<file path="config.mk">
export PLATFORM = asap7
export DESIGN_NAME = timer_ctrl
export DESIGN_NICKNAME = d
export VERILOG_FILES = /design/src/rtl/timer_ctrl.sv
export SDC_FILE = /design/constraint.sdc
export NUM_CORES = 1
export LEC_CHECK = 0
export BUFFER_PORTS_ARGS = -buffer_cell BUFx2_ASAP7_75t_R
export CAP_MARGIN = 20
export CORE_UTILIZATION = 45
export CORNER = WC
export CTS_BUF_LIST = BUFx8_ASAP7_75t_R BUFx16f_ASAP7_75t_R
export CTS_CLUSTER_DIAMETER = 8
export DETAILED_ROUTE_END_ITERATION = 7
export PLACE_DENSITY = 0.67
export SLEW_MARGIN = 10
export SYNTH_ARGS = -nofsm -noshare
export SYNTH_HDL_FRONTEND = slang
export SYNTH_SLANG_ARGS = --single-unit
export TNS_END_PERCENT = 20
</file>
<file path="constraint.sdc">
# times in ps, capacitances in fF
create_clock -name clk -period 1030 [get_ports clk]
set_input_delay 51.5 -clock clk [delete_from_list [all_inputs] [get_ports clk]]
set_output_delay 51.5 -clock clk [all_outputs]
set_load 1 [all_outputs]
</file>
<file path="src/rtl/timer_ctrl.sv">
`default_nettype none
// ============================================================================
//  Module      : timer_ctrl
//  Description : Start/stop run timer with one-shot and periodic modes,
//                terminal-count pulse and one-cycle completion pulse.
//  Revision    : 1.0 - initial release
// ============================================================================

module timer_ctrl #(
    parameter int WIDTH = 5
) (
    input  logic             clk,
    input  logic             reset,
    input  logic             start,
    input  logic             stop,
    input  logic             mode,
    input  logic [WIDTH-1:0] limit,
    output logic             start_ack,
    output logic             busy,
    output logic [WIDTH-1:0] count,
    output logic             tc,
    output logic             done,
    output logic [1:0]       state
);

    typedef enum logic [1:0] {
        IDLE = 2'b00,
        LOAD = 2'b01,
        RUN  = 2'b10,
        DONE = 2'b11
    } state_t;

    state_t           state_q;
    logic [WIDTH-1:0] count_q;
    logic [WIDTH-1:0] limit_q;
    logic             mode_q;
    logic             start_ack_q;
    logic             busy_q;
    logic             done_q;
    logic             at_limit;

    assign at_limit = (count_q == limit_q);

    always_ff @(posedge clk or posedge reset) begin
        if (reset) begin
            state_q     <= IDLE;
            count_q     <= '0;
            limit_q     <= '0;
            mode_q      <= 1'b0;
            start_ack_q <= 1'b0;
            busy_q      <= 1'b0;
            done_q      <= 1'b0;
        end else begin
            case (state_q)
                IDLE: begin
                    count_q <= '0;
                    if (start && !stop) begin
                        state_q     <= LOAD;
                        start_ack_q <= 1'b1;
                        busy_q      <= 1'b1;
                    end
                end
                LOAD: begin
                    limit_q     <= limit;
                    mode_q      <= mode;
                    count_q     <= '0;
                    start_ack_q <= 1'b0;
                    if (stop) begin
                        state_q <= IDLE;
                        busy_q  <= 1'b0;
                    end else begin
                        state_q <= RUN;
                    end
                end
                RUN: begin
                    // Abort outranks terminal count so a stop on the tc cycle never completes
                    if (stop) begin
                        state_q <= IDLE;
                        count_q <= '0;
                        busy_q  <= 1'b0;
                    end else if (at_limit) begin
                        if (mode_q) begin
                            count_q <= '0;
                        end else begin
                            state_q <= DONE;
                            done_q  <= 1'b1;
                        end
                    end else begin
                        count_q <= count_q + 1'b1;
                    end
                end
                DONE: begin
                    state_q <= IDLE;
                    count_q <= '0;
                    done_q  <= 1'b0;
                    busy_q  <= 1'b0;
                end
                default: begin
                    state_q <= IDLE;
                end
            endcase
        end
    end

    // stop gates tc combinationally so an abort on the terminal cycle shows no pulse
    assign tc        = (state_q == RUN) && at_limit && !stop;
    assign start_ack = start_ack_q;
    assign busy      = busy_q;
    assign done      = done_q;
    assign count     = count_q;
    assign state     = state_q;

endmodule

`default_nettype wire

</file>
# --- Word level (Yosys, flattened, before mapping) ---
# Cells that the tools add are included.
word_totals:
  register_bits: 16
  latchBits: 0
  mem_bits_rw: 0
  romBits: 0
  output_inout_bits: 11
  wordCells: 51
  mem_count: 0
classes:
  n_addsub: 1
  n_mul: 0
  div: 0
  n_lt_le_gt_ge: 0
  eq_ne: 12
  shifts: 0
  n_mux: 18
  bitwise_logic: 0
  n_reduce_logical: 13
op_table:
  columns: ["op", "n"]
  rows:
  - ["5-bit two-way mux", 3]
  - ["2-bit two-way mux", 5]
  - ["5-bit case mux with 2 select lines", 1]
  - ["2-bit != test, second input constant", 4]
  - ["2-bit case mux with 4 select lines", 1]
  - ["3-bit != test, second input constant", 2]
  - ["5-bit by 1-bit adder with 5-bit output, second input constant", 1]
  - ["5-bit equality test", 1]
  - ["1-bit two-way mux", 5]
  - ["2-bit equality test, second input constant", 2]
  - ["4-bit != test, second input constant", 1]
  - ["1-bit case mux with 2 select lines", 2]
  - ["2-bit AND reduction", 2]
  - ["4-bit AND reduction", 1]
  - ["2-bit nonzero test", 2]
  - ["1-bit logical AND", 3]
  - ["1-bit case mux with 3 select lines", 1]
  - ["3-bit AND reduction", 1]
  - ["3-bit OR reduction", 1]
  - ["2-bit by 1-bit equality test with 1-bit output, second input constant", 1]
  - ["2-bit logical NOT", 1]
  - ["2-bit by 1-bit != test with 1-bit output, second input constant", 1]
  - ["2-bit OR reduction", 1]
  - ["1-bit logical NOT", 1]

# --- Longest topological paths before layout ---
# Gate-level depths: netlist (run 1).
depth:
  word_depth: 4
  depth_mapped: 6
  depth_no_buf: 4

# --- Worst setup path after synthesis (run 1) ---
# Ideal clock, no wire load.
synth_path:
  kind: "register to register"
  from: "reg count_q[1], in the netlist count[1]"
  to: "reg state_q[0], in the netlist state[0]"
  setup_ps: 33.0
  arrival_time_ps: 342.4
  slack_ps: 654.7
  path_stages_with_launch: 7
  path_buffers: 2
  cell_sequence: "DFFASRHQNx1 > BUFx6f > XNOR2x2 > AND5x1 > AND3x1 > OA211x2 > BUFx3"
synth_between:
  elab_chain_cells: 3
synth_rtl:
  columns: ["element", "line", "source"]
  rows:
  - ["start, declared", "34", "logic [WIDTH-1:0] count_q;"]
  - ["start signal, assigned", "89", "count_q <= count_q + 1'b1;"]
  - ["5-bit equality test", "42", "assign at_limit = (count_q == limit_q);"]
  - ["3-bit != test (no source line)", null, null]
  - ["3-bit AND reduction (no source line)", null, null]
  - ["end signal, assigned", "46", "state_q <= IDLE;"]
  - ["end signal, assigned", "58", "state_q <= LOAD;"]
  - ["end signal, assigned", "69", "state_q <= IDLE;"]
  - ["end, declared", "33", "state_t state_q;"]
# No other way between the ends.
# A chain may end at the register's enable or synchronous reset.

# --- Worst setup path in the final report (run 1) ---
layout_path:
  from: "reg count_q[0], in the netlist count[0]"
  to: "out tc"
layout_between:
  elab_chain_cells: 3
layout_rtl:
  columns: ["element", "line", "source"]
  rows:
  - ["5-bit equality test", "42", null]
  - ["1-bit logical AND (2 in a row)", "106", "assign tc = (state_q == RUN) && at_limit && !stop;"]
  - ["end, declared", "21", "output logic tc,"]
# No other way between the ends.

==> impl_metrics.ini, run 1 <==
[outcome]
outcome = complete, no violations

[clocking]
cts_hold_buffers = 0
clock_latency_ps = 62
cts_setup_buffers = 0
cts.path.max_buffers = 2
clkSinkCount = 16
post_cts_resize_count = 0
cts-root-buf = BUFx8
clkSlewWorstSetupHoldPaths_ps = 20
cts_tree = built
htree_num_levels = 1
numCtsBuffers = 3

[sta]
fmax_ghz = 2.18
setup_viol = 0
period_needed_ps = 459
final_critical_path_setup_slack_ps = 571
tightest_slew_ps = 212
final_min_period_over_clock_period_pct = 44.6
hold_violations = 0
final.setup_skew_ps = 1.86
report.final.slew_viol_count = 0
unrepaired_setup_endpoints_after_global_routing = no
hold_slack_ps = 7.85
slew_headroom_pct = 33.6
timing.setup.tns_ps = 0

[min_path]
min_path_type = in -> reg

[yosys]
synth.lib_cells_used.distinct = 29
synth.ff_latch_count = 16
synth_area_sq_um = 14.5
synthesis.instances = 101
synth-seq-area-share_pct = 41.9
synth.avg_cell_area_sq_um = 0.143
synth_warnings = 1

[worst_setup_path]
critPathTopFamily = flip-flops
worst-endpoint-required_ps = 979
worst-path-buf-inv = 1
worst_path_largest_cell_delay_ps = 141
timing.setup.critical_path_class = reg -> out
worst_ep_arrival_time_ps = 407
worstSetupStartpointType = flop
timing.critical_path.slowest_stage_cell = DFFASRHQNx1
max_fo_critical_path = 9
endpoint_kind = output port
worstPathCellList = XNOR2x2, AND5x1, AND2x2, BUFx2

[routing]
drtAntennaViolNets = 0
drt-vias-per-instance = 5.72
detailedRoute.firstIterationViolations = 25
detailroute.wirelength.m3_microns = 111
detailed_routing_iteration_count_for_the_pre_antenna_repair_pass = 2
drc_errors = 0
vias_after_detailed_routing = 983
routed-wl-m4_microns = 17
wirelength_m2_microns = 93
routed_wirelength_microns = 236
route.detailed.wl_per_inst_microns = 1.37

[placed_design]
dp_hpwl_microns = 184
place_inst = 168
port_buffers = 20
place_worst_setup_slack_ps = 626
gp_routability_congestion = 0.469

[floorplanning]
initial_utilization_pct = 47.7
fp.coreArea_sq_um = 30.3
placement_rows = 20
chipHeight_microns = 7.67
die-area_sq_um = 58.8
fp.dieW_microns = 7.67
io-pin-count = 21

[power]
p_seq_share_pct = 39.3
comb_power_share_pct = 24.8
pint_w = 0.0000307
cellLeakagePower_nw = 181
ratio_of_total_power_to_cell_area_nw_per_um2 = 2380
max-vdd-ir-drop_v = 0.00115
clkPwrFrac_pct = 35.9
switching_share_pct = 26.5
netSwitchingPower_w = 0.0000111

[layout]
design.final.nets = 143
fin_cells = 172
final_core_util_pct = 58.2
syn_to_final_growth_pct = 22.1
final_layout_size_suffix_gt1_share_pct = 41.7
antenna_cells = 0

[flow_run]
drv.max_cap_violation_count = 0

[grt]
grt_start_max_net_pins = 17
global_router_s_overall_resource_usage_pct = 5.29
global_route.overflow_total = 0
grt_pass1_wl_microns = 401
number_of_global_route_vias_before_repair = 939
## synthesized netlist by cell type (all sizes together)
cell,instances,area (sq um)
AND2,6,0.583
AO21,5,0.467
AOI21,1,0.117
OR3,2,0.175
OR4,1,0.117
XOR2,5,0.831
AND3,6,0.525
OA211,3,0.350
OA21,8,0.816
AND5,2,0.233
AND4,4,0.437
XNOR2,5,0.802
OA22,1,0.146
NOR2,3,0.262
OR5,1,0.117
NOR3,1,0.160
BUF,8,0.787
TIEHI,1,0.0437
INV,12,0.525
NAND2,9,0.787
AO32,1,0.117
DFFASRHQN,16,6.07
## layer usage
layer	GRT usage [%]	share of wire [%]	vias up
M2	11.6	39	534
M7	0	0	-
M5	2.45	5.5	0
M4	1.91	7.2	15
M6	0	0	0
M1	-	-	377
M3	10.1	47	57
## flip-flops by register name, summed over array words and instances (netlist names)
name / cells
count: 5
limit_q: 5
busy: 1
mode_q: 1
start_ack: 1
done: 1
state: 2
## power groups by stage
stage | combinational (W) | sequential [W] | clock [W]
2_1_floorplan | 0.00000940 | 0.0000161 | 0
3_3_place_gp | 0.0000102 | 0.0000168 | 0
3_5_place_dp | 0.0000104 | 0.0000168 | 0
4_1_cts | 0.0000105 | 0.0000165 | 0.0000153
5_1_grt | 0.0000109 | 0.0000167 | 0.0000158
6_report | 0.0000104 | 0.0000165 | 0.0000151
## cells in the final DEF, fill, tap and decap left out, drive strengths merged
| cell | count |
|---|---|
| OR3 | 2 |
| NOR2 | 3 |
| DFFASRHQN | 16 |
| AND2 | 6 |
| XOR2 | 5 |
| AO32 | 1 |
| AOI21 | 1 |
| OR4 | 1 |
| OA211 | 3 |
| AND5 | 2 |
| NOR3 | 1 |
| XNOR2 | 5 |
| AND4 | 4 |
| INV | 12 |
| AND3 | 6 |
| BUF | 24 |
| AO21 | 5 |
| NAND2 | 9 |
| TIEHI | 16 |
| OA22 | 1 |
| OR5 | 1 |
| OA21 | 8 |
## through the flow
step / total power (W) / area (sq um)
6_report: 0.0000420 / 17.7
5_1_grt: 0.0000434 / 17.7
4_1_cts: 0.0000424 / 17.7
3_5_place_dp: 0.0000272 / 17.0
3_3_place_gp: 0.0000270 / 17.0
2_1_floorplan: 0.0000255 / 15.1
## final cells by class
cell class / count / area [sq um]
clock buffer: 4 / 0.700
tap: 40 / 1.17
inverter: 12 / 0.525
timing repair buffer: 20 / 1.46
sequential: 16 / 6.07
fill: 175 / 12.7
tie: 16 / 0.700
multi-input combinational: 64 / 7.04
## kinds of logic (layout without fill, tap and decap cells)
family / after synthesis / in the layout / share of synthesized area [%]
AO/OA/AOI/OAI: 19 / 19 / 13.9
XOR/XNOR: 10 / 10 / 11.3
buffers and inverters: 20 / 36 / 9.07
flip-flops: 16 / 16 / 41.9
other: 1 / 16 / 0.302
AND/OR/NAND/NOR: 35 / 35 / 23.5
## final timing paths
| kind | startpoint | to | slack (ps) | cells past startpoint |
|---|---|---|---|---|
| setup reg to reg | count[0] | count[1] | 626 | 4 |
| min in group asynchronous | reset | start_ack | 45 | 2 |
| hold / removal | stop | state[1] | 8 | 2 |
| setup / recovery | count[0] | tc | 571 | 4 |
| hold reg to reg | done | done | 108 | 2 |
| max in group asynchronous | reset | count[1] | 947 | 2 |
## worst reg2reg max path, stage by stage (launching register included)
cell and delay, ps:
DFFASRHQNx1 141, XOR2x1 61, OR5x1 91, OA211x2 67, AO21x2 39
Note: power is estimated with default switching activity, not from simulation.
==> run 2, diff against run 1 <==
ABC_AREA = 1   (was not set)
clock period = 460 ps   (was 1030 ps; I/O delays follow)
==> run 2 against run 1 <==
  * Clock power is 120% higher
  * Die area is 2.2% lower
  * Sequential cell count stayed put
  * Register-to-register slack worse by 530 ps
  * Routed wire length is 11% lower
  * Total power grew to 3.6 times the previous value
  * Worst setup slack worse by 510 ps
  * Non-clock buffer count is 6 higher
  * Design area is 3.2% higher
  * Largest cell class unchanged
  * Hold slack better by 0.38 ps
  * Highest routed layer unchanged
  * Global-route usage is 0.36 points lower
==> impl_metrics.ini, run 2 <==
[routing]
drtAntennaViolNets = 0
drt-vias-per-instance = 4.80
route.detailed.wl_per_inst_microns = 1.20
detailedRoute.firstIterationViolations = 35
vias_after_detailed_routing = 845
routed_wirelength_microns = 211
drc_errors = 0
detailed_routing_iteration_count_for_the_pre_antenna_repair_pass = 2

[power]
clkPwrFrac_pct = 22.2
p_seq_share_pct = 34.8
switching_share_pct = 35.7
netSwitchingPower_w = 0.0000541
ratio_of_total_power_to_cell_area_nw_per_um2 = 8320
max-vdd-ir-drop_v = 0.00482
cellLeakagePower_nw = 178
comb_power_share_pct = 43.0
pint_w = 0.0000974

[sta]
report.final.slew_viol_count = 0
final.setup_skew_ps = 2.27
unrepaired_setup_endpoints_after_global_routing = no
hold_violations = 0
period_needed_ps = 399
timing.setup.tns_ps = 0
slew_headroom_pct = 34.2
fmax_ghz = 2.51
setup_viol = 0
tightest_slew_ps = 211
final_min_period_over_clock_period_pct = 86.7

[layout]
syn_to_final_growth_pct = 29.8
final_cell_mix = 26 x BUFx2, 16 x DFFASRHQNx1, 16 x TIEHIx1
multi_input_area_sq_um = 6.88
antenna_cells = 0
fin_cells = 176
final_core_util_pct = 61.3
final_layout_size_suffix_gt1_share_pct = 41.2
n_fill_cell = 166
regArea_sq_um = 6.07
design.final.nets = 147
mostFrequentLayoutCell = BUFx2

[yosys]
synth.avg_cell_area_sq_um = 0.151
synth_area_sq_um = 14.0
synth-seq-area-share_pct = 43.2
synth_simple_gate_area_share_pct = 27.0
synthDominantCellAreaShare_pct = 43.2
synth.cells.most_frequent = 16 x DFFASRHQNx1, 13 x INVx1, 10 x NOR2x1
synth_xor_area_share_pct = 10.6
synth.ff_latch_count = 16
ys_top_cells_by_area = DFFASRHQNx1 43%, NAND2x2 6.2%, NOR2x1 6.2%
synth.lib_cells_used.distinct = 28
synth-async-reset-ratio_pct = 100
synth_fa_ha_area_share_pct = 0
synth_compound_gate_area_share_pct = 11.4
synth_largest_area_cell = DFFASRHQNx1
synthesis.instances = 93
dominantRegCellSynth = DFFASRHQNx1
synth_warnings = 1
leading_cell_type_by_number_of_instances_after_synthesis = DFFASRHQNx1
synth_comb_area_leader = simple AND/OR/NAND/NOR gates

[worst_setup_path]
max_fo_critical_path = 5
ff2ff_setup_slack_ps = 95
endpoint_kind = output port
timing.setup.critical_path_class = reg -> out
worstSetupStartpointType = flop
worst_ep_arrival_time_ps = 376
worst-endpoint-required_ps = 437

[placed_design]
gp_routability_congestion = 0.466
dp_hpwl_microns = 165
place_inst = 166
port_buffers = 20

[clocking]
clkSinkCount = 16
numCtsBuffers = 3
cts-root-buf = BUFx8
cts_hold_buffers = 6
clkSlewWorstSetupHoldPaths_ps = 20
cts_setup_buffers = 0
cts_tree = built
cts.path.max_buffers = 2
htree_num_levels = 1
post_cts_resize_count = 0
clock_latency_ps = 62

[floorplanning]
fp.dieW_microns = 7.59
die-area_sq_um = 57.5
placement_rows = 20
initial_utilization_pct = 47.2
io-pin-count = 21
chipHeight_microns = 7.59
fp.coreArea_sq_um = 29.7

[grt]
global_route.overflow_total = 0
grt_start_max_net_pins = 17
number_of_global_route_vias_before_repair = 834
global_router_s_overall_resource_usage_pct = 4.93
grt_pass1_wl_microns = 353

[flow_run]
drv.max_cap_violation_count = 0

[min_path]
min_path_type = in -> reg

[outcome]
outcome = complete, no violations
run 2: area by class of cell:
type,count,share of cell area [%]
clock buffers,4,3.84
inverters,17,4.48
multi-input cells,57,37.8
flip-flops and latches,16,33.3
well taps,40,6.40
tie cells,16,3.84
repair buffers,26,10.4
run 2: worst max-delay path: stages, from the launching register on:
cell and delay (ps):
DFFASRHQNx1 127, XNOR2x1 57, NAND3x2 39, NOR2x2 27
AND2x2 34, BUFx2 29
run 2: metal layers:
| layer | global-route usage (%) | vias to the layer above | routed length (microns) |
|---|---|---|---|
| M2 | 10.1 | 457 | 84 |
| M4 | 2.21 | 15 | 11 |
| M1 | - | 347 | - |
| M3 | 9.66 | 26 | 103 |
| M7 | 0 | - | 0 |
| M6 | 0 | 0 | 0 |
| M5 | 2.40 | 0 | 12 |
run 2: stage by stage:
stage                     hold slack [ps]  worst slack (ps)  power, W  cell area (sq um)
after CTS                            8.43              57.5  0.000153               18.2
after detailed placement             59.6              90.6  0.000119               17.1
after global placement               59.2              94.7  0.000118               17.1
after floorplan                      33.6               111  0.000109               14.7
after global routing                 11.5              48.5  0.000158               18.2
final                                8.23              61.1  0.000152               18.2
run 2: path summary, 6_finish.rpt:
check | startpoint | to | depth (start not counted)
setup reg to reg | count[1] | count[0] | 6
max in group asynchronous | reset | count[1] | 2
min in group asynchronous | reset | start_ack | 2
hold / removal | stop | state[1] | 3
setup / recovery | count[1] | tc | 5
hold reg to reg | count[4] | count[4] | 1
run 2: power groups by stage:
stage,Sequential [W],Combinational [W],Clock [W]
final,0.0000529,0.0000652,0.0000337
after CTS,0.0000531,0.0000659,0.0000343
after detailed placement,0.0000536,0.0000650,0
after global routing,0.0000538,0.0000688,0.0000351
after floorplan,0.0000516,0.0000577,0
after global placement,0.0000534,0.0000645,0
run 2: cells by family after synthesis:
kind of cell / after synthesis
xor+xnor: 9
buf+inv: 19
other cells: 1
compound gates: 15
flops: 16
simple gates: 33
==> run 3, diff against run 2 <==
CTS_BUF_LIST = not set   (was BUFx8_ASAP7_75t_R BUFx16f_ASAP7_75t_R)
==> run 3 against run 2 <==
  * Hold slack got worse by 4.7 ps
  * Die area unchanged
  * Clock power decreased by 38%
  * Combinational power about the same
  * Routed wire length decreased by 2.8%
  * Sequential power decreased by 0.8%
  * Maximum frequency decreased by 2.5%
  * Critical path type unchanged
  * Critical endpoint unchanged
  * Largest cell class unchanged
==> impl_metrics.ini, run 3 (synthesized netlist as in run 2, its figures left out) <==
[outcome]
outcome = complete, no violations

[routing]
drt-vias-per-instance = 4.76
route.detailed.wl_per_inst_microns = 1.16
wirelength_m2_microns = 83
detailedRoute.firstIterationViolations = 15
detailroute.wirelength.m3_microns = 99
routed-wl-m4_microns = 10
vias_after_detailed_routing = 843
drtAntennaViolNets = 0
drc_errors = 0
routed_wirelength_microns = 205
detailed_routing_iteration_count_for_the_pre_antenna_repair_pass = 2

[worst_setup_path]
timing.setup.critical_path_class = reg -> out
worst-path-buf-inv = 1
timing.critical_path.slowest_stage_cell = DFFASRHQNx1
worst-endpoint-required_ps = 437
reg2regPathDepth = 6
worstSetupStartpointType = flop
worstPathCellList = XNOR2x1, NAND3x2, NOR2x2, AND2x2, BUFx2
critPathTopFamily = flip-flops
endpoint_kind = output port
timing.rr.start = count[1]
worst_ep_arrival_time_ps = 386
worst_path_largest_cell_delay_ps = 136
setup.worst_path.start = count[1]
max_fo_critical_path = 5
ff2ff_setup_slack_ps = 91
rr_endpoint = count[0]

[layout]
final_cell_mix = 30 x BUFx2, 16 x DFFASRHQNx1, 16 x TIEHIx1
antenna_cells = 0
design.final.nets = 148
fin_cells = 177
final_layout_size_suffix_gt1_share_pct = 41.6
syn_to_final_growth_pct = 28.1
mostFrequentLayoutCell = BUFx2
stdcell_area_sq_um = 18.0

[grt]
global_router_s_overall_resource_usage_pct = 4.78
global_route.overflow_total = 0
grt_start_max_net_pins = 17
grt_pass1_wl_microns = 351
number_of_global_route_vias_before_repair = 829

[sta]
hold_slack_ps = 3.49
setup_viol = 0
final_min_period_over_clock_period_pct = 89.0
period_needed_ps = 409
timing.setup.tns_ps = 0
fmax_ghz = 2.44
final_critical_path_setup_slack_ps = 50.6
hold_violations = 0
slew_headroom_pct = 34.3
final.setup_skew_ps = 5.39
tightest_slew_ps = 210
unrepaired_setup_endpoints_after_global_routing = no
report.final.slew_viol_count = 0

[power]
p_seq_share_pct = 37.9
pint_w = 0.0000851
clkPwrFrac_pct = 15.2
max-vdd-ir-drop_v = 0.00464
switching_share_pct = 38.5
ratio_of_total_power_to_cell_area_nw_per_um2 = 7710
comb_power_share_pct = 47.0
cellLeakagePower_nw = 172
netSwitchingPower_w = 0.0000535

[placed_design]
place_inst = 166
post_dp_cell_area_sq_um = 17.1
place_worst_setup_slack_ps = 90.6
dp_hpwl_microns = 165
gp_routability_congestion = 0.466
port_buffers = 20

[floorplanning]
io-pin-count = 21
fp.dieW_microns = 7.59
placement_rows = 20
die-area_sq_um = 57.5
initial_utilization_pct = 47.2
chipHeight_microns = 7.59
fp.coreArea_sq_um = 29.7

[clocking]
cts-root-buf = BUFx2
clkSlewWorstSetupHoldPaths_ps = 45
clock_latency_ps = 64
cts_tree = built
clkSinkCount = 16
cts.path.max_buffers = 2
cts_setup_buffers = 0
numCtsBuffers = 3
htree_num_levels = 1

[flow_run]
drv.max_cap_violation_count = 0

[min_path]
min_path_type = in -> async
-- run 3: cell types whose count changed in the layout (fill, tap and decap cells not counted), sizes merged --
cell  change
BUF       +1
-- run 3: worst register-to-register path, stage by stage, from the launching register on --
cell,delay (ps)
DFFASRHQNx1,136
XNOR2x1,57
NAND3x2,40
NOR2x2,27
NOR2x2,40
NAND2x1,27
OAI21x1,15
-- run 3: final cells by class --
type                    count  area (sq um)
flip-flops and latches     16          6.07
tie cells                  16         0.700
inverters                  17         0.816
fillers                   166          11.8
well taps                  40          1.17
repair buffers             27          1.97
clock buffers               4         0.394
multi-input cells          57          6.88
-- run 3: worst max path at each step --
| stage | depth (start not counted) | slack (ps) | end |
|---|---|---|---|
| after floorplan | 6 | 111 | count[1] |
| after global placement | 6 | 95 | count[0] |
| after detailed placement | 6 | 91 | count[1] |
| after CTS | 5 | 46 | tc |
| after global routing | 5 | 36 | tc |
| final | 5 | 51 | tc |
-- run 3: repair_timing --
item,4_1_cts,5_1_grt
hold buffers,7,0
gates resized for setup,0,0
endpoints found under the hold margin,7,0
-- run 3: stage by stage --
stage | total power, W | util (%)
global placement | 0.000118 | 57.5
CTS | 0.000140 | 60.5
detailed placement | 0.000119 | 57.5
finish | 0.000139 | 60.5
global route | 0.000145 | 60.5
floorplan | 0.000109 | -
-- run 3: layer usage --
layer,global-route usage (%),part of all wire [%],vias to the layer above
M7,0,0,-
M6,0,0,0
M5,2.18,5.4,0
M4,1.78,4.9,14
M3,9.39,48,28
M2,10.2,40,452
M1,-,-,349
-- run 3: power by group through the flow --
stage | clock network (W) | logic, W | registers [W]
5_1_grt | 0.0000221 | 0.0000689 | 0.0000535
2_1_floorplan | 0 | 0.0000577 | 0.0000516
3_5_place_dp | 0 | 0.0000650 | 0.0000536
3_3_place_gp | 0 | 0.0000645 | 0.0000534
4_1_cts | 0.0000217 | 0.0000659 | 0.0000527
6_report | 0.0000210 | 0.0000652 | 0.0000525
